`src/rtl/reset_sequencer.sv`:
```
// reset_sequencer
//   Orders reset release across the FPGA reset domains once the PLL is locked.
//   It first waits for the synchronized lock to stay high for LOCK_WAIT cycles.
//   It then releases the per-domain active-low resets one stage at a time,
//   STAGE_GAP cycles apart, with stage 0 first.
//   A software warm reset holds every stage low for SOFT_HOLD cycles. The
//   stages are then re-released without repeating the lock wait, and the
//   request is acknowledged with a one-cycle pulse.
//   Losing lock after sequencing has started drops every stage immediately and
//   sets a sticky flag.
//
// Ports
//   clk_24MHz     sole clock
//   rst_n         asynchronous active-low reset, clears all state
//   pll_locked    PLL lock, asynchronous, synchronized internally (2 flops)
//   soft_rst_req  warm reset request, honoured only while in RUN
//   lock_lost_clr clears the sticky lock_lost flag
//   rst_n_stage   per-domain active-low resets (registered)
//   seq_done      high while every stage is released (RUN)
//   soft_rst_ack  one-cycle pulse when a warm reset completes
//   lock_lost     sticky: lock dropped after sequencing had started
//   seq_state     current FSM state code, for debug
module reset_sequencer #(
  parameter int NUM_STAGES = 3,
  parameter int LOCK_WAIT  = 240,
  parameter int STAGE_GAP  = 24,
  parameter int SOFT_HOLD  = 48,
  parameter int CNT_W      = 16
) (
  input  logic                  clk_24MHz,
  input  logic                  rst_n,
  input  logic                  pll_locked,
  input  logic                  soft_rst_req,
  input  logic                  lock_lost_clr,
  output logic [NUM_STAGES-1:0] rst_n_stage,
  output logic                  seq_done,
  output logic                  soft_rst_ack,
  output logic                  lock_lost,
  output logic [2:0]            seq_state
);

  localparam int IDX_W = (NUM_STAGES > 1) ? $clog2(NUM_STAGES) : 1;

  localparam logic [CNT_W-1:0] LOCK_LAST = CNT_W'(LOCK_WAIT - 1);
  localparam logic [CNT_W-1:0] GAP_LAST  = CNT_W'(STAGE_GAP - 1);
  localparam logic [CNT_W-1:0] HOLD_LAST = CNT_W'(SOFT_HOLD - 1);
  localparam logic [IDX_W-1:0] IDX_LAST  = IDX_W'(NUM_STAGES - 1);

  typedef enum logic [2:0] {
    ST_WAIT_LOCK = 3'd0,
    ST_STABLE    = 3'd1,
    ST_RELEASE   = 3'd2,
    ST_RUN       = 3'd3,
    ST_SOFT_HOLD = 3'd4
  } state_t;

  state_t           state;
  logic             lock_meta;
  logic             lock_s;
  logic [CNT_W-1:0] cnt;
  logic [IDX_W-1:0] idx;
  logic             soft_pending;
  logic             sequencing;

  assign seq_state  = state;
  // Lock loss counts only once stages are being released or already held.
  assign sequencing = (state == ST_RELEASE) || (state == ST_RUN) ||
                      (state == ST_SOFT_HOLD);

  // Two-flop synchronizer. pll_locked is asynchronous to clk_24MHz.
  always_ff @(posedge clk_24MHz or negedge rst_n) begin
    if (!rst_n) begin
      lock_meta <= 1'b0;
      lock_s    <= 1'b0;
    end else begin
      lock_meta <= pll_locked;
      lock_s    <= lock_meta;
    end
  end

  // Sequencer FSM. The counter is shared between the lock wait, the stage gap
  // and the soft-reset hold, because only one of them is active at a time.
  // Lock loss is checked before anything else, so it beats a soft request or
  // counter expiry that happens in the same cycle. The sticky-flag clear is
  // written first so that a set in the same cycle overrides it.
  always_ff @(posedge clk_24MHz or negedge rst_n) begin
    if (!rst_n) begin
      state        <= ST_WAIT_LOCK;
      cnt          <= '0;
      idx          <= '0;
      soft_pending <= 1'b0;
      rst_n_stage  <= '0;
      seq_done     <= 1'b0;
      soft_rst_ack <= 1'b0;
      lock_lost    <= 1'b0;
    end else begin
      soft_rst_ack <= 1'b0;
      if (lock_lost_clr) lock_lost <= 1'b0;

      if (sequencing && !lock_s) begin
        state        <= ST_WAIT_LOCK;
        cnt          <= '0;
        idx          <= '0;
        soft_pending <= 1'b0;
        rst_n_stage  <= '0;
        seq_done     <= 1'b0;
        lock_lost    <= 1'b1;
      end else begin
        case (state)
          ST_WAIT_LOCK: begin
            rst_n_stage <= '0;
            seq_done    <= 1'b0;
            cnt         <= '0;
            if (lock_s) state <= ST_STABLE;
          end

          ST_STABLE: begin
            if (!lock_s) begin
              state <= ST_WAIT_LOCK;
              cnt   <= '0;
            end else if (cnt == LOCK_LAST) begin
              state <= ST_RELEASE;
              cnt   <= '0;
              idx   <= '0;
            end else begin
              cnt <= cnt + CNT_W'(1);
            end
          end

          // The last stage, seq_done and a pending ack all appear on the same
          // edge, so the ack lines up with the first seq_done cycle.
          ST_RELEASE: begin
            if (cnt == GAP_LAST) begin
              rst_n_stage[idx] <= 1'b1;
              cnt              <= '0;
              idx              <= idx + IDX_W'(1);
              if (idx == IDX_LAST) begin
                state        <= ST_RUN;
                seq_done     <= 1'b1;
                idx          <= '0;
                soft_rst_ack <= soft_pending;
                soft_pending <= 1'b0;
              end
            end else begin
              cnt <= cnt + CNT_W'(1);
            end
          end

          ST_RUN: begin
            rst_n_stage <= '1;
            seq_done    <= 1'b1;
            if (soft_rst_req) begin
              state        <= ST_SOFT_HOLD;
              rst_n_stage  <= '0;
              seq_done     <= 1'b0;
              cnt          <= '0;
              soft_pending <= 1'b1;
            end
          end

          // Lock is already proven here, so the warm reset goes straight back
          // to releasing the stages.
          ST_SOFT_HOLD: begin
            if (cnt == HOLD_LAST) begin
              state <= ST_RELEASE;
              cnt   <= '0;
              idx   <= '0;
            end else begin
              cnt <= cnt + CNT_W'(1);
            end
          end

          default: begin
            state        <= ST_WAIT_LOCK;
            cnt          <= '0;
            idx          <= '0;
            soft_pending <= 1'b0;
            rst_n_stage  <= '0;
            seq_done     <= 1'b0;
          end
        endcase
      end
    end
  end

endmodule

```
`config.mk`:
```
export PLATFORM = asap7
export DESIGN_NAME = reset_sequencer
export DESIGN_NICKNAME = d
export VERILOG_FILES = /design/src/rtl/reset_sequencer.sv
export SDC_FILE = /design/constraint.sdc
export NUM_CORES = 1
export LEC_CHECK = 0
export BUFFER_PORTS_ARGS = -buffer_cell BUFx2_ASAP7_75t_R
export CAP_MARGIN = 20
export CORE_MARGIN = 1
export CORE_UTILIZATION = 50
export CORNER = TC
export CTS_CLUSTER_DIAMETER = 30
export CTS_CLUSTER_SIZE = 14
export DETAILED_ROUTE_END_ITERATION = 12
export PLACE_DENSITY = 0.72
export SKIP_LAST_GASP = 1
export SYNTH_ARGS = -nofsm -noshare
export SYNTH_HDL_FRONTEND = slang
export SYNTH_SLANG_ARGS = --single-unit
```
`constraint.sdc`:
```
# times in ps, capacitances in fF
create_clock -name clk_24MHz -period 300 [get_ports clk_24MHz]
set_input_delay 30 -clock clk_24MHz [delete_from_list [all_inputs] [get_ports clk_24MHz]]
set_output_delay 30 -clock clk_24MHz [all_outputs]
set_load 1 [all_outputs]
```
`asap7_excerpts/config.mk`:
```
# From asap7/config.mk (excerpt)
# The design's config.mk overrides what is set with ?=.
export DONT_USE_CELLS          = *x1p*_ASAP7* *xp*_ASAP7*
export DONT_USE_CELLS          += SDF* ICG*
export PLACE_DENSITY ?= 0.60
export MIN_ROUTING_LAYER       ?= M2
export MIN_CLK_ROUTING_LAYER   ?= M4
export MAX_ROUTING_LAYER       ?= M7
```
`asap7_excerpts/tech.lef`:
```
# From asap7/lef/asap7_tech_1x_201209.lef (excerpt)
LAYER M1
  TYPE ROUTING ;
  DIRECTION VERTICAL ;
  PITCH 0.036 ;
  WIDTH 0.018 ;
END M1
LAYER M2
  TYPE ROUTING ;
  DIRECTION HORIZONTAL ;
  WIDTH 0.018 ;
  PITCH 0.045 0.036 ;
END M2
LAYER M3
  TYPE ROUTING ;
  DIRECTION VERTICAL ;
  PITCH 0.036 ;
  WIDTH 0.018 ;
END M3
LAYER M4
  TYPE ROUTING ;
  DIRECTION HORIZONTAL ;
  PITCH 0.048 ;
  WIDTH 0.024 ;
END M4
LAYER M5
  TYPE ROUTING ;
  DIRECTION VERTICAL ;
  PITCH 0.048 ;
  WIDTH 0.024 ;
END M5
LAYER M6
  TYPE ROUTING ;
  DIRECTION HORIZONTAL ;
  PITCH 0.064 ;
  WIDTH 0.032 ;
END M6
LAYER M7
  TYPE ROUTING ;
  DIRECTION VERTICAL ;
  PITCH 0.064 ;
  WIDTH 0.032 ;
  TYPE ROUTING ;
  DIRECTION VERTICAL ;
END M7
# From asap7/lef/asap7sc7p5t_28_R_1x_220121a.lef (excerpt)
SITE asap7sc7p5t
  CLASS CORE ;
  SIZE 0.054 BY 0.270 ;
END asap7sc7p5t
```
`asap7_excerpts/setRC.tcl`:
```
# From asap7/setRC.tcl (excerpt)
# Resistance in kohm and capacitance in fF, per um of wire. Final timing uses extracted values instead.
set_layer_rc -layer M2 -resistance 4.62311E-02 -capacitance 1.84542E-01
set_layer_rc -layer M3 -resistance 3.63251E-02 -capacitance 1.53955E-01
set_layer_rc -layer M4 -resistance 2.03083E-02 -capacitance 1.89434E-01
set_layer_rc -layer M5 -resistance 1.93005E-02 -capacitance 1.71593E-01
set_layer_rc -layer M6 -resistance 1.18619E-02 -capacitance 1.76146E-01
set_layer_rc -layer M7 -resistance 1.25311E-02 -capacitance 1.47030E-01
set_wire_rc -signal -resistance 3.23151E-02 -capacitance 1.73323E-01
set_wire_rc -clock -resistance 5.13971E-02 -capacitance 1.44549E-01
```
`asap7_excerpts/cells.lib`:
```
/* Excerpt of the cell library that the flow read, with its values unchanged. It holds, for a
   selection of cell families, the type with the most total area after synthesis of run 1. Some
   cells of the worst setup path after synthesis of run 1 are included. Some of that path's arcs
   have their delay table, with only the index points near the path's slews and loads. Of an arc's
   conditions, only those that set its delay on the path are kept. Units and nominal conditions, the
   same in each file, are given once. Other cells, attributes and tables are omitted. */
/* asap7/lib/NLDM/asap7sc7p5t_SEQ_RVT_TT_nldm_220123.lib */
library (asap7sc7p5t_SEQ_RVT_TT_nldm_220123) {
  delay_model : table_lookup;
  capacitive_load_unit (1,ff);
  leakage_power_unit : "1pW";
  time_unit : "1ps";
  voltage_unit : "1V";
  input_threshold_pct_fall : 50;
  input_threshold_pct_rise : 50;
  nom_temperature : 25;
  nom_voltage : 0.7;
  output_threshold_pct_fall : 50;
  output_threshold_pct_rise : 50;
  slew_lower_threshold_pct_fall : 10;
  slew_lower_threshold_pct_rise : 10;
  slew_upper_threshold_pct_fall : 90;
  slew_upper_threshold_pct_rise : 90;
  operating_conditions (PVT_0P7V_25C) {
    process : 1;
    temperature : 25;
    voltage : 0.7;
  }
  lu_table_template (delay_template_7x7) {
    variable_1 : input_net_transition;
    variable_2 : total_output_net_capacitance;
  }
  cell (DFFASRHQNx1_ASAP7_75t_R) {
    area : 0.37908;
    leakage_power () {
      value : 288.555;
    }
    pin (QN) {
      direction : output;
      function : "IQN";
      timing () {
        related_pin : "CLK";
        timing_sense : non_unate;
        timing_type : rising_edge;
        cell_fall (delay_template_7x7) {
          index_1 ("5, 10");
          index_2 ("2.88, 5.76");
          values ( \
            "67.2161, 80.6453", \
            "68.9454, 82.3745" \
          );
        }
      }
    }
    pin (CLK) {
      direction : input;
      capacitance : 0.462899;
    }
    pin (D) {
      direction : input;
      capacitance : 0.561679;
    }
    pin (RESETN) {
      direction : input;
      capacitance : 0.73979;
    }
    pin (SETN) {
      direction : input;
      capacitance : 1.07945;
    }
    ff (IQN,IQNN) {
      clear : "!SETN";
      clocked_on : "CLK";
      next_state : "!D";
      preset : "!RESETN";
    }
  }
}
/* asap7/lib/NLDM/asap7sc7p5t_SIMPLE_RVT_TT_nldm_211120.lib.gz */
library (asap7sc7p5t_SIMPLE_RVT_TT_nldm_211120) {
  lu_table_template (delay_template_7x7_x1) {
    variable_1 : input_net_transition;
    variable_2 : total_output_net_capacitance;
  }
  cell (AND2x4_ASAP7_75t_R) {
    area : 0.1458;
    pin (Y) {
      direction : output;
      function : "(A * B)";
      timing () {
        related_pin : "B";
        timing_sense : positive_unate;
        timing_type : combinational;
        cell_rise (delay_template_7x7_x1) {
          index_1 ("10, 20");
          index_2 ("2.88, 5.76, 11.52");
          values ( \
            "20.1789, 23.7591, 30.0405", \
            "23.3771, 26.9482, 33.2286" \
          );
        }
      }
    }
    pin (A) {
      direction : input;
      capacitance : 1.02282;
    }
    pin (B) {
      direction : input;
      capacitance : 0.986417;
    }
  }
  cell (NAND2x1_ASAP7_75t_R) {
    area : 0.08748;
    leakage_power () {
      value : 91.2355;
    }
    pin (Y) {
      direction : output;
      function : "(!A) + (!B)";
    }
    pin (A) {
      direction : input;
      capacitance : 0.990183;
    }
    pin (B) {
      direction : input;
      capacitance : 0.990331;
    }
  }
  cell (NOR2x1_ASAP7_75t_R) {
    area : 0.08748;
    leakage_power () {
      value : 82.0628;
    }
    pin (Y) {
      direction : output;
      function : "(!A * !B)";
    }
    pin (A) {
      direction : input;
      capacitance : 1.00136;
    }
    pin (B) {
      direction : input;
      capacitance : 1.01718;
    }
  }
  cell (OR3x1_ASAP7_75t_R) {
    area : 0.08748;
    pin (Y) {
      direction : output;
      function : "(A) + (B) + (C)";
      timing () {
        related_pin : "B";
        timing_sense : positive_unate;
        timing_type : combinational;
        cell_fall (delay_template_7x7_x1) {
          index_1 ("40, 80");
          index_2 ("0.72, 1.44, 2.88");
          values ( \
            "35.4464, 39.0772, 45.0603", \
            "42.1911, 46.0072, 52.2006" \
          );
        }
      }
    }
    pin (A) {
      direction : input;
      capacitance : 0.591509;
    }
    pin (B) {
      direction : input;
      capacitance : 0.553062;
    }
    pin (C) {
      direction : input;
      capacitance : 0.553348;
    }
  }
  cell (OR3x2_ASAP7_75t_R) {
    area : 0.10206;
    pin (Y) {
      direction : output;
      function : "(A) + (B) + (C)";
      timing () {
        related_pin : "C";
        timing_sense : positive_unate;
        timing_type : combinational;
        cell_fall (delay_template_7x7_x1) {
          index_1 ("10, 20");
          index_2 ("1.44, 2.88, 5.76");
          values ( \
            "36.1763, 40.3225, 46.9183", \
            "38.1917, 42.3487, 48.9779" \
          );
        }
      }
    }
    pin (A) {
      direction : input;
      capacitance : 0.59146;
    }
    pin (B) {
      direction : input;
      capacitance : 0.551112;
    }
    pin (C) {
      direction : input;
      capacitance : 0.58047;
    }
  }
  cell (OR4x1_ASAP7_75t_R) {
    area : 0.10206;
    pin (Y) {
      direction : output;
      function : "(A) + (B) + (C) + (D)";
      timing () {
        related_pin : "D";
        timing_sense : positive_unate;
        timing_type : combinational;
        cell_fall (delay_template_7x7_x1) {
          index_1 ("20, 40, 80");
          index_2 ("0.72, 1.44, 2.88");
          values ( \
            "39.549, 43.6281, 50.2253", \
            "42.9612, 47.0284, 53.5922", \
            "47.8582, 52.0525, 58.8766" \
          );
        }
      }
    }
    pin (A) {
      direction : input;
      capacitance : 0.596175;
    }
    pin (B) {
      direction : input;
      capacitance : 0.551855;
    }
    pin (C) {
      direction : input;
      capacitance : 0.547777;
    }
    pin (D) {
      direction : input;
      capacitance : 0.567232;
    }
  }
  cell (OR5x1_ASAP7_75t_R) {
    area : 0.11664;
    pin (Y) {
      direction : output;
      function : "(A) + (B) + (C) + (D) + (E)";
      timing () {
        related_pin : "E";
        timing_sense : positive_unate;
        timing_type : combinational;
        cell_fall (delay_template_7x7_x1) {
          index_1 ("10, 20, 40, 80");
          index_2 ("0.72, 1.44");
          values ( \
            "46.5301, 51.051", \
            "48.4148, 52.9409", \
            "51.6454, 56.1852", \
            "56.4926, 61.1164" \
          );
        }
      }
    }
    pin (A) {
      direction : input;
      capacitance : 0.516661;
    }
    pin (B) {
      direction : input;
      capacitance : 0.469667;
    }
    pin (C) {
      direction : input;
      capacitance : 0.468006;
    }
    pin (D) {
      direction : input;
      capacitance : 0.468636;
    }
    pin (E) {
      direction : input;
      capacitance : 0.505944;
    }
  }
  cell (XOR2x2_ASAP7_75t_R) {
    area : 0.16038;
    leakage_power () {
      value : 239.295;
    }
    pin (Y) {
      direction : output;
      function : "(A * !B) + (!A * B)";
      timing () {
        related_pin : "B";
        timing_sense : negative_unate;
        timing_type : combinational;
        when : "A";
        cell_rise (delay_template_7x7_x1) {
          index_1 ("10, 20");
          index_2 ("1.44, 2.88, 5.76");
          values ( \
            "34.2749, 38.0655, 44.5554", \
            "37.7394, 41.5295, 48.0387" \
          );
        }
      }
    }
    pin (A) {
      direction : input;
      capacitance : 0.920837;
    }
    pin (B) {
      direction : input;
      capacitance : 0.972031;
    }
  }
}
```
# --- Yosys cells after proc, flatten, opt, wreduce, memory -nomap -nowiden ---
# Index checks and enable logic that the tools add are counted.
totals:
  register_bits: 30
  input_bits: 5
  word_cells: 94
op_classes:
  addsub: 2
  magnitude_cmp: 2
  n_eq_ne: 19
  mux: 45
  bitwise: 1
  reduce_logical: 15
ops:
  columns: ["op", "count"]
  rows:
  - ["16-bit two-way mux", 6]
  - ["16-bit one-hot mux with 4 select lines", 1]
  - ["3-bit two-way mux", 11]
  - ["16-bit by 1-bit adder with 16-bit output (second input constant)", 1]
  - ["16-bit by 5-bit equality test with 1-bit output (second input constant)", 1]
  - ["16-bit by 6-bit equality test with 1-bit output (second input constant)", 1]
  - ["16-bit by 8-bit equality test with 1-bit output (second input constant)", 1]
  - ["1-bit two-way mux", 15]
  - ["3-bit one-hot mux with 5 select lines", 1]
  - ["2-bit two-way mux", 6]
  - ["3-bit by 1-bit != test with 1-bit output (second input constant)", 3]
  - ["3-bit != test (second input constant)", 3]
  - ["3-bit one-hot mux with 3 select lines", 1]
  - ["2-bit one-hot mux with 4 select lines", 1]
  - ["3-bit by 2-bit equality test with 1-bit output (second input constant)", 2]
  - ["2-bit by 1-bit != test with 1-bit output (second input constant)", 3]
  - ["1-bit one-hot mux with 3 select lines", 2]
  - ["6-bit AND reduction", 1]
  - ["5-bit AND reduction", 1]
  - ["4-bit != test (second input constant)", 1]
  - ["4-bit AND reduction", 1]
  - ["2-bit OR reduction", 2]
  - ["3-bit by 1-bit equality test with 1-bit output (second input constant)", 1]
  - ["3-bit equality test (second input constant)", 1]
  - ["15 further kinds", 17]

# --- Logic depth before layout (Yosys ltp) ---
# Gate-level depths: netlist of run 1.
logic_depth:
  word_depth: 8
  mapped_depth: 8
  depth_no_buf: 6

# --- Worst setup path after synthesis of run 1 ---
# No wires, ideal clock.
synth_path:
  kind: "reg-to-reg"
  from: "reg cnt[4]"
  to: "reg cnt[13]"
  t_arrival_ps: 311.6
  slack_ps: -30.0
  path_stages_with_launch: 7
  path_buffers: 0
  period_less_slack_ps: 330.0
  cell_sequence: "DFFASRHQNx1 > OR3x1 > OR5x1 > OR3x2 > OR4x1 > XOR2x2 > AND2x4"
synth_via:
  elab_chain_len: 5
synth_rtl:
  columns: ["element", "line_no", "rtl"]
  rows:
  - ["start, declared", "60", "logic [CNT_W-1:0] cnt;"]
  - ["start signal, assigned", "126", "cnt <= cnt + CNT_W'(1);"]
  - ["start signal, assigned", "145", "cnt <= cnt + CNT_W'(1);"]
  - ["start signal, assigned", "169", "cnt <= cnt + CNT_W'(1);"]
  - ["16-bit by 1-bit adder with 16-bit output / 16-bit by 8-bit equality test with 1-bit output (equally long branches)", null, null]
  - ["16-bit two-way mux", "121", "end else if (cnt == LOCK_LAST) begin"]
  - ["16-bit two-way mux", "118", "if (!lock_s) begin"]
  - ["16-bit one-hot mux with 4 select lines *", "109", "case (state)"]
  - ["16-bit two-way mux *", "100", "if (sequencing && !lock_s) begin"]
# Mark *: on every way between the ends. The rest lies on a longest branch, timed or not.
# A chain may end at the register's enable or synchronous reset.

# --- Final worst setup path of run 1 ---
layout_path:
  from: "reg cnt[15]"
  to: "reg state[0] (netlist: seq_state[0])"
layout_via:
  elab_chain_len: 3
layout_rtl:
  columns: ["element", "line_no", "rtl"]
  rows:
  - ["16-bit by 8-bit equality test with 1-bit output (tied with other cells)", "121", null]
  - ["4-bit != test (no line) / 3-bit by 1-bit != test with 1-bit output (equally long branches)", null, null]
  - ["6-bit AND reduction (no line) *", null, null]
  - ["end signal, assigned", "119", "state <= ST_WAIT_LOCK;"]
  - ["end signal, assigned", "122", "state <= ST_RELEASE;"]
  - ["end signal, assigned", "138", "state <= ST_RUN;"]
  - ["end, declared", "57", "state_t state;"]
# Marked as above.

# --- Cells and area after synthesis of run 1, for the excerpt's cell types ---
synth_cells_by_type:
  columns: ["cell_type", "count", "area_um2"]
  rows:
  - ["DFFASRHQNx1", 30, 11.372]
  - ["NAND2x1", 12, 1.050]
  - ["NOR2x1", 12, 1.050]
  - ["XOR2x2", 6, 0.962]
  - ["OR4x1", 9, 0.919]
  - ["OR3x1", 9, 0.787]
  - ["AND2x4", 4, 0.583]
  - ["OR5x1", 1, 0.117]
  - ["OR3x2", 1, 0.102]
  - ["other types (24)", 104, 9.856]
  - ["total", 188, 26.798]

# --- Worst setup path after synthesis of run 1, arc by arc ---
# No wires, ideal clock.
synth_path_start:
  kind: "reg-to-reg"
  launch_clock_arrival_ps: 0.0
synth_path_arcs:
  columns: ["cell_type", "arc", "edge_in_out", "input_slew_ps", "load_cap_fF", "cell_delay_ps"]
  rows:
  - ["DFFASRHQNx1", "CLK to QN", "rise to fall", 0.0, 4.57, 73.4]
  - ["OR3x1", "B to Y", "fall to fall", 48.9, 2.54, 45.2]
  - ["OR5x1", "E to Y", "fall to fall", 24.6, 0.58, 48.3]
  - ["OR3x2", "C to Y", "fall to fall", 15.4, 4.74, 45.7]
  - ["OR4x1", "D to Y", "fall to fall", 25.8, 1.51, 44.9]
  - ["XOR2x2", "B to Y", "fall to rise", 19.9, 0.99, 36.5]
  - ["AND2x4", "B to Y", "rise to rise", 11.0, 0.56, 17.6]
synth_capture:
  t_arrival_ps: 311.6
  required_time_ps: 281.5
  slack_ps: -30.0

==> results of run 1 <==
[worst max-delay path, delay by kind of cell, from the launching register on]
family	cells	cell delay [ps]
buffers and inverters	1	21
and+or+nand+nor	4	159
DFF	1	68
AOI/OAI and AO/OA	2	34
[layout by cell type, fill, tap and decap left out]
cell type / synthesis / routed
OR4x2_ASAP7_75t_R: 0 / 1
INVx2_ASAP7_75t_R: 1 / 1
OR3x1_ASAP7_75t_R: 9 / 9
TIEHIx1_ASAP7_75t_R: 1 / 30
OA211x2_ASAP7_75t_R: 2 / 2
AND3x2_ASAP7_75t_R: 6 / 6
BUFx4f_ASAP7_75t_R: 0 / 1
AND2x2_ASAP7_75t_R: 10 / 9
NOR2x1_ASAP7_75t_R: 12 / 12
AO221x1_ASAP7_75t_R: 1 / 1
NAND2x1_ASAP7_75t_R: 12 / 12
INVx3_ASAP7_75t_R: 0 / 2
OR4x1_ASAP7_75t_R: 9 / 8
OR2x2_ASAP7_75t_R: 3 / 3
OAI22x1_ASAP7_75t_R: 4 / 4
XNOR2x2_ASAP7_75t_R: 2 / 2
BUFx2_ASAP7_75t_R: 5 / 23
OR3x2_ASAP7_75t_R: 1 / 1
BUFx3_ASAP7_75t_R: 2 / 45
AND5x1_ASAP7_75t_R: 1 / 1
BUFx6f_ASAP7_75t_R: 2 / 6
DFFASRHQNx1_ASAP7_75t_R: 30 / 30
OR5x1_ASAP7_75t_R: 1 / 1
XOR2x2_ASAP7_75t_R: 6 / 6
OA22x2_ASAP7_75t_R: 1 / 1
NOR3x1_ASAP7_75t_R: 2 / 2
INVx1_ASAP7_75t_R: 21 / 21
AND3x1_ASAP7_75t_R: 8 / 8
AO21x1_ASAP7_75t_R: 5 / 5
AND4x1_ASAP7_75t_R: 5 / 3
AOI21x1_ASAP7_75t_R: 7 / 7
AOI211x1_ASAP7_75t_R: 2 / 2
AND2x4_ASAP7_75t_R: 4 / 5
AND4x2_ASAP7_75t_R: 0 / 2
AND5x2_ASAP7_75t_R: 1 / 1
BUFx8_ASAP7_75t_R: 0 / 1
OA21x2_ASAP7_75t_R: 8 / 8
OAI21x1_ASAP7_75t_R: 4 / 4
[cell usage after synthesis]
master                   count
AND2x2_ASAP7_75t_R          10
AND2x4_ASAP7_75t_R           4
AND3x1_ASAP7_75t_R           8
AND3x2_ASAP7_75t_R           6
AND4x1_ASAP7_75t_R           5
AND5x1_ASAP7_75t_R           1
AND5x2_ASAP7_75t_R           1
AO21x1_ASAP7_75t_R           5
AO221x1_ASAP7_75t_R          1
AOI211x1_ASAP7_75t_R         2
AOI21x1_ASAP7_75t_R          7
BUFx2_ASAP7_75t_R            5
BUFx3_ASAP7_75t_R            2
BUFx6f_ASAP7_75t_R           2
DFFASRHQNx1_ASAP7_75t_R     30
INVx1_ASAP7_75t_R           21
INVx2_ASAP7_75t_R            1
NAND2x1_ASAP7_75t_R         12
NOR2x1_ASAP7_75t_R          12
NOR3x1_ASAP7_75t_R           2
OA211x2_ASAP7_75t_R          2
OA21x2_ASAP7_75t_R           8
OA22x2_ASAP7_75t_R           1
OAI21x1_ASAP7_75t_R          4
OAI22x1_ASAP7_75t_R          4
OR2x2_ASAP7_75t_R            3
OR3x1_ASAP7_75t_R            9
OR3x2_ASAP7_75t_R            1
OR4x1_ASAP7_75t_R            9
OR5x1_ASAP7_75t_R            1
TIEHIx1_ASAP7_75t_R          1
XNOR2x2_ASAP7_75t_R          2
XOR2x2_ASAP7_75t_R           6
[cell families after synthesis]
| kind of cell | count (synthesis) |
|---|---|
| buffers and inverters | 31 |
| AOI/OAI and AO/OA | 34 |
| and+or+nand+nor | 84 |
| DFF | 30 |
| other | 1 |
| xor gates and xnor gates | 8 |
[final timing paths]
path	endpoint	depth (start not counted)	from
max	seq_state[0]	7	cnt[15]
max in group asynchronous	seq_state[2]	2	rst_n
min in group asynchronous	cnt[12]	2	rst_n
max reg2reg	seq_state[0]	7	cnt[15]
min reg2reg	lock_s	1	lock_meta
min	lock_meta	3	pll_locked
[registers in the layout, summed over array words and instances (netlist names)]
name          cells
cnt              16
idx               2
lock_lost         1
lock_meta         1
lock_s            1
rst_n_stage       3
seq_done          1
seq_state         3
soft_pending      1
soft_rst_ack      1
[cell type report]
| class | instances | area [um2] |
|---|---|---|
| tie | 30 | 1.312 |
| fill | 298 | 15.40 |
| clock buffer | 6 | 0.5395 |
| multi-input combinational | 126 | 13.68 |
| inverter | 22 | 0.9769 |
| sequential | 30 | 11.37 |
| timing repair buffer | 70 | 6.240 |
| tap | 52 | 1.516 |
| clock inverter | 2 | 0.1458 |
[power by group]
group / switching, mW / internal, mW
Sequential: 0.0205 / 0.113
Combinational: 0.152 / 0.164
Clock: 0.0429 / 0.0308
Total: 0.215 / 0.308
[layer usage]
layer	track usage, %	part of all wire, %	up-vias	wire (um)
M3	17.34	54	103	280
M1	-	-	803	-
M7	0	0	-	0
M5	2.252	1.9	0	10
M2	16.41	36	1107	188
M6	0	0	0	0
M4	2.438	7.7	11	40
[repair_timing]
item,CTS,global route
pin swaps,4,15
endpoints found under the hold margin,26,0
hold buffers,5,0
setup buffers,6,5
gates resized for setup,2,3
endpoints found under the setup margin,15,16
==> reports/results.md, run 1 <==
| Parameter | Reported |
|---|---|
| Cells after DPL | 314 |
| Top cells by area, synth | DFFASRHQNx1_ASAP7_75t_R (42%), NAND2x1_ASAP7_75t_R (3.9%), NOR2x1_ASAP7_75t_R (3.9%) |
| Global-route wire length before repair | 865 um |
| Final Instance Area | 35.78 um2 |
| Run status | finished with violations |
| Combined global-route utilization of all metal layers | 7.925% |
| Number of endpoints with negative hold slack in the final report | 0 |
| CTS Sinks | 30 |
| Setup repair after global routing missed its margin | true |
| Via count of the first global-routing pass | 1931 |
| Pwr/cell area | 14640 nW/um2 |
| Number of DRC markers after the initial detailed-route iteration | 10 |
| Setup slack of the worst register-to-register path | -2 ps |
| Register area share after synthesis | 42.44% |
| I/O pin total | 14 |
| CP Data Required Time | 334 ps |
| Fraction of layout instances using a drive strength above 1 | 44.06% |
| Leftover overflow at the end of global routing | 0 |
| Initial core utilization | 52.36% |
| Startpoint type of the worst setup path | flop |
| Non-Filler Instances | 338 |
| Clk slew on worst S/H paths | 33 ps |
| Compound-cell area share of the yosys netlist | 14.91% |
| Detailed-route DRC error count | 0 |
| Final critical-path share of the clock period | 100.6% |
| Core region area | 51.18 um2 |
| Number of nets with antenna violations after routing | 0 |
| Signed area change from the synthesized netlist to the final layout | 33.51% |
| Final setup violation count | 1 |
| Hold/Removal Path Class | input port to flop |
| Synthesized-area fraction occupied by xor and xnor cells | 4.788% |
| CP endpoint kind | flop |
| Layout Skew | 5.692 ps |
| Post-place instance area | 33.58 um2 |
| Share of the core filled with cells | 69.91% |
| Simple-gate area share of the yosys netlist | 30.96% |
| Mean area per synthesized cell | 0.1425 um2 |
| Worst-case setup margin in the final layout | -1.795 ps |
| Worst-case headroom to the max-slew limit | 56.38% |
| Final Max Tran Viols | 0 |
| X dimension of the die | 9.320 um |
| Global placement routability congestion | 0.5489 |
| Number of buffers added by the clock tree synthesis step | 5 |
| Vias | 2024 |
| Area share of the largest cell type after synthesis | 42.44% |
| Top fanout value on the critical path | 4 |
| Chain of cells forming the critical path | AND4x1 > AND5x2 > BUFx3 > AOI21x1 > OR4x2 > NAND2x1 > OA21x2 |
| Post-Place Setup Slack | -3.204 ps |
| Detailed-route wire length per cell | 1.536 um |
| Least-Margin Pin Slew | 139.6 ps |
| Endpoint arrival time on the critical path | 336 ps |
| Post-synthesis adder-cell area fraction | 0% |
| Count of distinct cell types in the synthesized netlist | 33 |
| Failing checks | setup timing |
| Peak Freq | 3.314 GHz |
| Final antenna diode count | 0 |
| Average via count per standard cell | 5.988 |
| Main combinational cell family by area after synthesis | simple AND/OR/NAND/NOR gates |
| Maximum number of pins on one net before global-route repair | 31 |
| Clock tree root driver cell | BUFx2_ASAP7_75t_R |
| Buffer levels on the longest clock path | 2 |
| Total standard cell area after synthesis | 26.80 um2 |
| Std cell rows | 26 |
| # nets final | 290 |
| Worst vdd rail ir drop | 3.267 mV |
| Length of the first detailed-routing pass in iterations | 3 |
| Post-synthesis cell count | 188 |
| CP max stage delay | 68 ps |
| Half-perimeter wire length after placement | 394.8 um |
| Synthesis warning total | 1 |
| Die H | 9.320 um |
| Buffers added on ports | 13 |
| Total chip power | 0.5237 mW |
| Summed negative setup slack over all endpoints | -1.795 ps |
| Setup Crit Path Kind | flop to flop |
| Leading area contributor after synthesis | DFFASRHQNx1_ASAP7_75t_R |
| Die Area | 86.86 um2 |
| Number of H-tree levels | 2 |
| Max-cap violation count | 0 |
| Min Hold Slack | 6.279 ps |
| Static Leak | 31.85 nW |
| Final critical-path required period | 301.8 ps |
| Wirelength, routed | 519 um |
| Insertion delay of the later-clocked pin in the worst-skew pair | 52 ps |
| Max stage delay cell, worst path | DFFASRHQNx1_ASAP7_75t_R |
| CTS tree | built |
| Number of storage elements in the synthesis netlist | 30 |
No activity file was read; power rests on OpenSTA's default activity.
==> run 2, diff against run 1 <==
Settings changed: ABC_AREA set to 1.
==> run 2 against run 1 <==
Sequential power fell by 16%. Non-clock buffer count fell by 42. Count of clock-buffer cells in the layout unchanged. Via count grew 3.5%. Core utilization down 9.9 points. Critical path type unchanged. Critical endpoint is now cnt[15]. Synthesized area increased by 21%. The flow now finishes without violations.
==> reports/results.md, run 2 <==
| Parameter | Reported |
|---|---|
| Run status | finished clean |
| Global placement routability congestion | 0.5819 |
| Least-Margin Pin Slew | 131.7 ps |
| Cts hold-fix bufs | 4 |
| Number of storage elements in the synthesis netlist | 30 |
| Setup Crit Path Kind | flop to flop |
| Share of the core filled with cells | 60.00% |
| Wirelength, routed | 519 um |
| Pwr/cell area | 10530 nW/um2 |
| CTS tree | built |
| X dimension of the die | 10.06 um |
| Final critical-path share of the clock period | 96.87% |
| Number of endpoints with negative hold slack in the final report | 0 |
| Number of H-tree levels | 2 |
| # nets final | 308 |
| Worst-case headroom to the max-slew limit | 58.84% |
| I/O pin total | 14 |
| Half-perimeter wire length after placement | 403.3 um |
| Std cell rows | 29 |
| Total standard cell area after synthesis | 32.50 um2 |
| Total chip power | 0.3954 mW |
| Final Max Tran Viols | 0 |
| Startpoint type of the worst setup path | flop |
| Worst vdd rail ir drop | 2.290 mV |
| CP endpoint kind | flop |
| Mean area per synthesized cell | 0.1332 um2 |
| Vias | 2095 |
| Number of nets with antenna violations after routing | 0 |
| Min Hold Slack | 11.30 ps |
| Clock share of power | 16.7% |
| Insertion delay of the later-clocked pin in the worst-skew pair | 50 ps |
| Fraction of layout instances using a drive strength above 1 | 22.52% |
| Share of total power in combinational logic | 55.1% |
| Number of DRC markers after the initial detailed-route iteration | 49 |
| Synthesis warning total | 1 |
| CP max stage delay | 80 ps |
| Top fanout value on the critical path | 16 |
| Count of distinct cell types in the synthesized netlist | 32 |
| Maximum number of pins on one net before global-route repair | 31 |
| Most frequent cells in the layout | NAND2x1_ASAP7_75t_R (47), INVx1_ASAP7_75t_R (33), DFFASRHQNx1_ASAP7_75t_R (30), TIEHIx1_ASAP7_75t_R (30), NOR2x1_ASAP7_75t_R (29) |
| Core region area | 62.58 um2 |
| Leading area contributor after synthesis | DFFASRHQNx1_ASAP7_75t_R |
| Part of the total power dissipated in sequential elements | 28.3% |
| Cells after DPL | 349 |
| Clock tree root driver cell | BUFx2_ASAP7_75t_R |
| Summed negative setup slack over all endpoints | 0 ps |
| Max stage delay cell, worst path | DFFASRHQNx1_ASAP7_75t_R |
| Average via count per standard cell | 5.819 |
| Synthesized-area fraction occupied by xor and xnor cells | 6.415% |
| Non-Filler Instances | 360 |
| Die H | 10.06 um |
| Final antenna diode count | 0 |
| Via count of the first global-routing pass | 2006 |
| Post-synthesis cell count | 244 |
| Chain of cells forming the critical path | BUFx3 > INVx4 > NAND2x2 > NOR2x1 > INVx8 > NAND2x2 > OAI21x1 > BUFx6f > OAI21x1 |
| Number of flip-flops in the largest register | 16 |
| Compound-cell area share of the yosys netlist | 16.55% |
| Area share of the largest cell type after synthesis | 34.99% |
| Length of the first detailed-routing pass in iterations | 4 |
| Die Area | 101.2 um2 |
| Initial core utilization | 51.93% |
| Simple-gate area share of the yosys netlist | 33.65% |
| Leftover overflow at the end of global routing | 0 |
| Peak Freq | 3.441 GHz |
| CP Data Required Time | 331 ps |
| Max-cap violation count | 0 |
| Buffer levels on the longest clock path | 2 |
| Sw Ratio | 48.05% |
| Internal power consumption | 0.2054 mW |
| Worst path buffer plus inverter count | 4 |
| Count of instances resized after the clock tree is built | 0 |
| Number of buffers added by the clock tree synthesis step | 5 |
| Main combinational cell family by area after synthesis | simple AND/OR/NAND/NOR gates |
| Global-route wire length before repair | 869 um |
| Most instantiated library cell after synthesis | NAND2x1_ASAP7_75t_R |
| Leading cell type in the layout, fill and taps excluded | NAND2x1_ASAP7_75t_R |
| Layout Skew | 4.575 ps |
| Setup repair after global routing missed its margin | false |
| Detailed-route DRC error count | 0 |
| Detailed-route wire length per cell | 1.442 um |
| Kind of cell adding the most delay to the critical path | buffers and inverters |
| Hold/Removal Path Class | input port to flop |
| Static Leak | 27.79 nW |
| Combined global-route utilization of all metal layers | 6.745% |
| Clk slew on worst S/H paths | 28 ps |
| Commonest register cell after synthesis | DFFASRHQNx1_ASAP7_75t_R |
| Register area share after synthesis | 34.99% |
| Number of setup buffers added after CTS | 0 |
| Buffers added on ports | 13 |
| Most frequent cells after synthesis | NAND2x1_ASAP7_75t_R (47), INVx1_ASAP7_75t_R (33), DFFASRHQNx1_ASAP7_75t_R (30), NOR2x1_ASAP7_75t_R (29), OAI21x1_ASAP7_75t_R (21) |
| Register containing the most flip-flops in the final layout | cnt |
| Endpoint arrival time on the critical path | 321 ps |
| Final critical-path required period | 290.6 ps |
| Asr flop ratio synth | 100.0% |
| Final setup violation count | 0 |
| Post-synthesis adder-cell area fraction | 0% |
| Signed area change from the synthesized netlist to the final layout | 15.52% |
| Sw Pwr | 0.1900 mW |
| Top cells by area, synth | DFFASRHQNx1_ASAP7_75t_R (35%), NAND2x1_ASAP7_75t_R (13%), NOR2x1_ASAP7_75t_R (7.8%) |
| CTS Sinks | 30 |
[run 2: cell types whose count changed in the layout (fill, tap and decap cells not counted), sizes merged, moves of 7 or more]
cell / change
NAND2: +38
INV: +15
OA21: -7
OR3: -10
NAND3: +8
OR4: -8
OAI21: +17
AND2: -8
BUF: -42
NOR2: +18
[run 2: cell type report]
| class | count | area, um2 |
|---|---|---|
| fillers | 379 | 25.03 |
| multi-input cells | 169 | 18.40 |
| flip-flops and latches | 30 | 11.37 |
| repair buffers | 28 | 2.245 |
| inverters | 39 | 1.983 |
| well taps | 58 | 1.691 |
| tie cells | 30 | 1.312 |
| clock buffers | 6 | 0.5395 |
[run 2: kinds of logic (layout without fill, tap and decap cells)]
kind of cell	Yosys count	after routing
simple gates	112	112
compound gates	44	44
buf+inv	44	73
flops	30	30
xor+xnor	13	13
other cells	1	30
[run 2: routing by layer]
| metal | wire, um | global-route usage, % |
|---|---|---|
| M5 | 20 | 2.282 |
| M2 | 192 | 14.02 |
| M6 | 0 | 0 |
| M3 | 269 | 14.42 |
| M7 | 0 | 0 |
| M4 | 37 | 1.987 |
[run 2: metrics by stage]
step / setup WS [ps] / area [um2]
floorplan: 14.20 / 33.77
global placement: 16.94 / 36.64
detailed placement: 14.11 / 36.64
CTS: 12.72 / 37.47
global route: 3.324 / 37.54
finish: 9.388 / 37.54
[run 2: path summary, 6_finish.rpt]
kind | startpoint | end | slack [ps] | cells past startpoint
setup / recovery | seq_state[1] | cnt[15] | 9 | 9
max in group asynchronous | rst_n | seq_state[0] | 255 | 2
hold / removal | pll_locked | lock_meta | 11 | 3
min in group asynchronous | rst_n | cnt[11] | 12 | 2
hold reg to reg | lock_meta | lock_s | 45 | 1
setup reg to reg | seq_state[1] | cnt[15] | 9 | 9
[run 2: power by group through the flow]
stage,logic (mW),clock network (mW),registers (mW)
after floorplan,0.193,0,0.111
after global placement,0.216,0,0.114
after detailed placement,0.217,0,0.115
after CTS,0.218,0.0670,0.112
after global routing,0.228,0.0709,0.113
final,0.218,0.0660,0.112
[run 2: worst reg2reg max path: cells and delay by family, from the launching register on]
family	cells	stage delay, ps
AOI/OAI and AO/OA	2	37
DFF	1	80
buffers and inverters	4	90
and+or+nand+nor	3	66
==> run 3, diff against run 2 <==
Settings changed: CORE_MARGIN 1 to 1.5, CORE_UTILIZATION 50 to 55, PLACE_DENSITY 0.72 to 0.78.
==> run 3 against run 2 <==
Clock power is 32% higher. Register-to-register slack better by 6 ps. Global-route usage is 0.52 points lower. Cell area is 2.3% higher. Die area is 13% higher. Routed wire length is 1.9% higher. Fmax is 2.1% higher. Worst hold slack worse by 3.3 ps. Worst setup slack better by 5.9 ps. Total power is 6.5% higher. Via count is 3.4% higher. Largest cell class unchanged. Highest routed layer unchanged.
==> reports/results.md, run 3 (same netlist as run 2, synthesis figures left out) <==
| Parameter | Reported |
|---|---|
| Run status | finished clean |
| Worst-case headroom to the max-slew limit | 57.59% |
| Final critical-path required period | 284.7 ps |
| Static Leak | 29.47 nW |
| Number of DRC markers after the initial detailed-route iteration | 26 |
| Global placement routability congestion | 0.5803 |
| Leading cell type in the layout, fill and taps excluded | NAND2x1_ASAP7_75t_R |
| CP endpoint kind | flop |
| Endpoint arrival time on the critical path | 317 ps |
| R2r endpoint | cnt[1] |
| Setup repair after global routing missed its margin | false |
| Hold/Removal Path Class | input port to flop |
| Std cell rows | 28 |
| CP max stage delay | 79 ps |
| Maximum number of pins on one net before global-route repair | 31 |
| Worst path buffer plus inverter count | 2 |
| Reg area | 11.37 um2 |
| Top fanout value on the critical path | 9 |
| Via count of the first global-routing pass | 2051 |
| Worst vdd rail ir drop | 2.235 mV |
| Buffers added on ports | 13 |
| Most frequent cells in the layout | NAND2x1_ASAP7_75t_R (47), INVx1_ASAP7_75t_R (33), DFFASRHQNx1_ASAP7_75t_R (30), TIEHIx1_ASAP7_75t_R (30), NOR2x1_ASAP7_75t_R (29) |
| Signed area change from the synthesized netlist to the final layout | 18.12% |
| Startpoint type of the worst setup path | flop |
| Half-perimeter wire length after placement | 426.8 um |
| Amount of wire on M3 after detailed routing | 292 um |
| Buffer levels on the longest clock path | 2 |
| Multi-input logic area | 18.40 um2 |
| Final critical-path share of the clock period | 94.91% |
| Combined global-route utilization of all metal layers | 6.224% |
| Setup slack of the worst register-to-register path | 15 ps |
| Insertion delay of the later-clocked pin in the worst-skew pair | 51 ps |
| Number of nets with antenna violations after routing | 0 |
| Length of the first detailed-routing pass in iterations | 4 |
| I/O pin total | 14 |
| Summed negative setup slack over all endpoints | 0 ps |
| Number of setup buffers added after CTS | 0 |
| Final setup violation count | 0 |
| Endpoint of the most critical setup path | cnt[1] |
| Chain of cells forming the critical path | INVx3 > AND3x4 > OR2x6 > NAND2x2 > NAND2x2 > OAI21x1 > BUFx6f > OAI22x1 |
| Number of buffers added by the clock tree synthesis step | 5 |
| Routed M2 length | 188 um |
| Least-Margin Pin Slew | 135.7 ps |
| Worst-case setup margin in the final layout | 15.26 ps |
| Detailed-route DRC error count | 0 |
| Number of endpoints with negative hold slack in the final report | 0 |
| X dimension of the die | 10.69 um |
| CTS tree | built |
| Detailed-route wire length per cell | 1.441 um |
| Number of H-tree levels | 2 |
| CTS Sinks | 30 |
| Global-route wire length before repair | 905 um |
| Average via count per standard cell | 5.905 |
| Cells on worst reg2reg path | 8 |
| Launch instance of the worst register-to-register path | seq_state[0] |
| Peak Freq | 3.512 GHz |
| Layout Skew | 4.428 ps |
| Max-cap violation count | 0 |
| Core region area | 57.97 um2 |
| Leftover overflow at the end of global routing | 0 |
| Vias | 2167 |
| Kind of cell adding the most delay to the critical path | simple AND/OR/NAND/NOR gates |
| Wirelength, routed | 529 um |
| Die H | 10.69 um |
| Post-Place Setup Slack | 17.71 ps |
| Final antenna diode count | 0 |
| Number of flip-flops in the largest register | 16 |
| Fillcell total | 326 |
| Clock tree root driver cell | BUFx2_ASAP7_75t_R |
| Setup Crit Path Kind | flop to flop |
| Fraction of layout instances using a drive strength above 1 | 24.76% |
| Dominant cell type by count on the critical path | NAND2x2_ASAP7_75t_R |
| Initial core utilization | 56.06% |
| Logic depth of the worst setup path including buffers | 8 |
| M4 wire len | 31 um |
| Timing startpoint of the critical path | seq_state[0] |
| # nets final | 315 |
| Register containing the most flip-flops in the final layout | cnt |
| CP Data Required Time | 333 ps |
| Max stage delay cell, worst path | DFFASRHQNx1_ASAP7_75t_R |
| Final Max Tran Viols | 0 |
| Clk slew on worst S/H paths | 32 ps |
| Pwr/cell area | 10970 nW/um2 |
| Die Area | 114.2 um2 |
-- run 3: worst min path at each step --
stage | end | cells past startpoint | startpoint
CTS | lock_meta | 3 | pll_locked
floorplan | cnt[0] | 0 | rst_n
global route | lock_meta | 3 | pll_locked
global placement | lock_meta | 1 | pll_locked
finish | lock_meta | 3 | pll_locked
detailed placement | lock_meta | 1 | pll_locked
-- run 3: stage by stage --
stage	std cells	cell area [um2]	utilization, %	hold slack, ps	total power [mW]
CTS	367	38.39	66.22	5.936	0.4225
detailed placement	354	37.19	64.16	35.56	0.3359
global route	367	38.39	66.22	3.326	0.4371
floorplan	273	33.77	-	8.837	0.3045
global placement	354	37.19	64.16	35.52	0.3328
finish	367	38.39	66.22	7.987	0.4212
-- run 3: timing repair --
item | 4_1_cts | 5_1_grt
hold buffers | 5 | 0
gates resized for setup | 0 | 0
hold endpoints to repair | 27 | 0
-- run 3: layer usage --
metal | up-vias | part of all wire (%) | GRT usage (%)
M7 | - | 0 | 0
M6 | 0 | 0 | 0
M5 | 0 | 3.2 | 2.154
M4 | 19 | 5.9 | 1.542
M3 | 81 | 55 | 13.53
M2 | 1198 | 36 | 12.85
M1 | 869 | - | -
-- run 3: cell type report --
cell class / count / share of cell area [%]
multi-input cells: 169 / 47.93
flip-flops and latches: 30 / 29.62
repair buffers: 35 / 7.444
inverters: 39 / 5.165
well taps: 56 / 4.254
tie cells: 30 / 3.418
clock buffers: 7 / 1.937
clock inverters: 1 / 0.2279
-- run 3: worst min-delay path, stage by stage --
cell and delay, ps:
BUFx2_ASAP7_75t_R 15, BUFx2_ASAP7_75t_R 17, BUFx2_ASAP7_75t_R 17
-- run 3: power breakdown --
part	internal [mW]	switching [mW]	leakage (nW)
Combinational	0.0834	0.141	24.1
Clock	0.0435	0.0436	0.989
Sequential	0.0975	0.0120	4.40
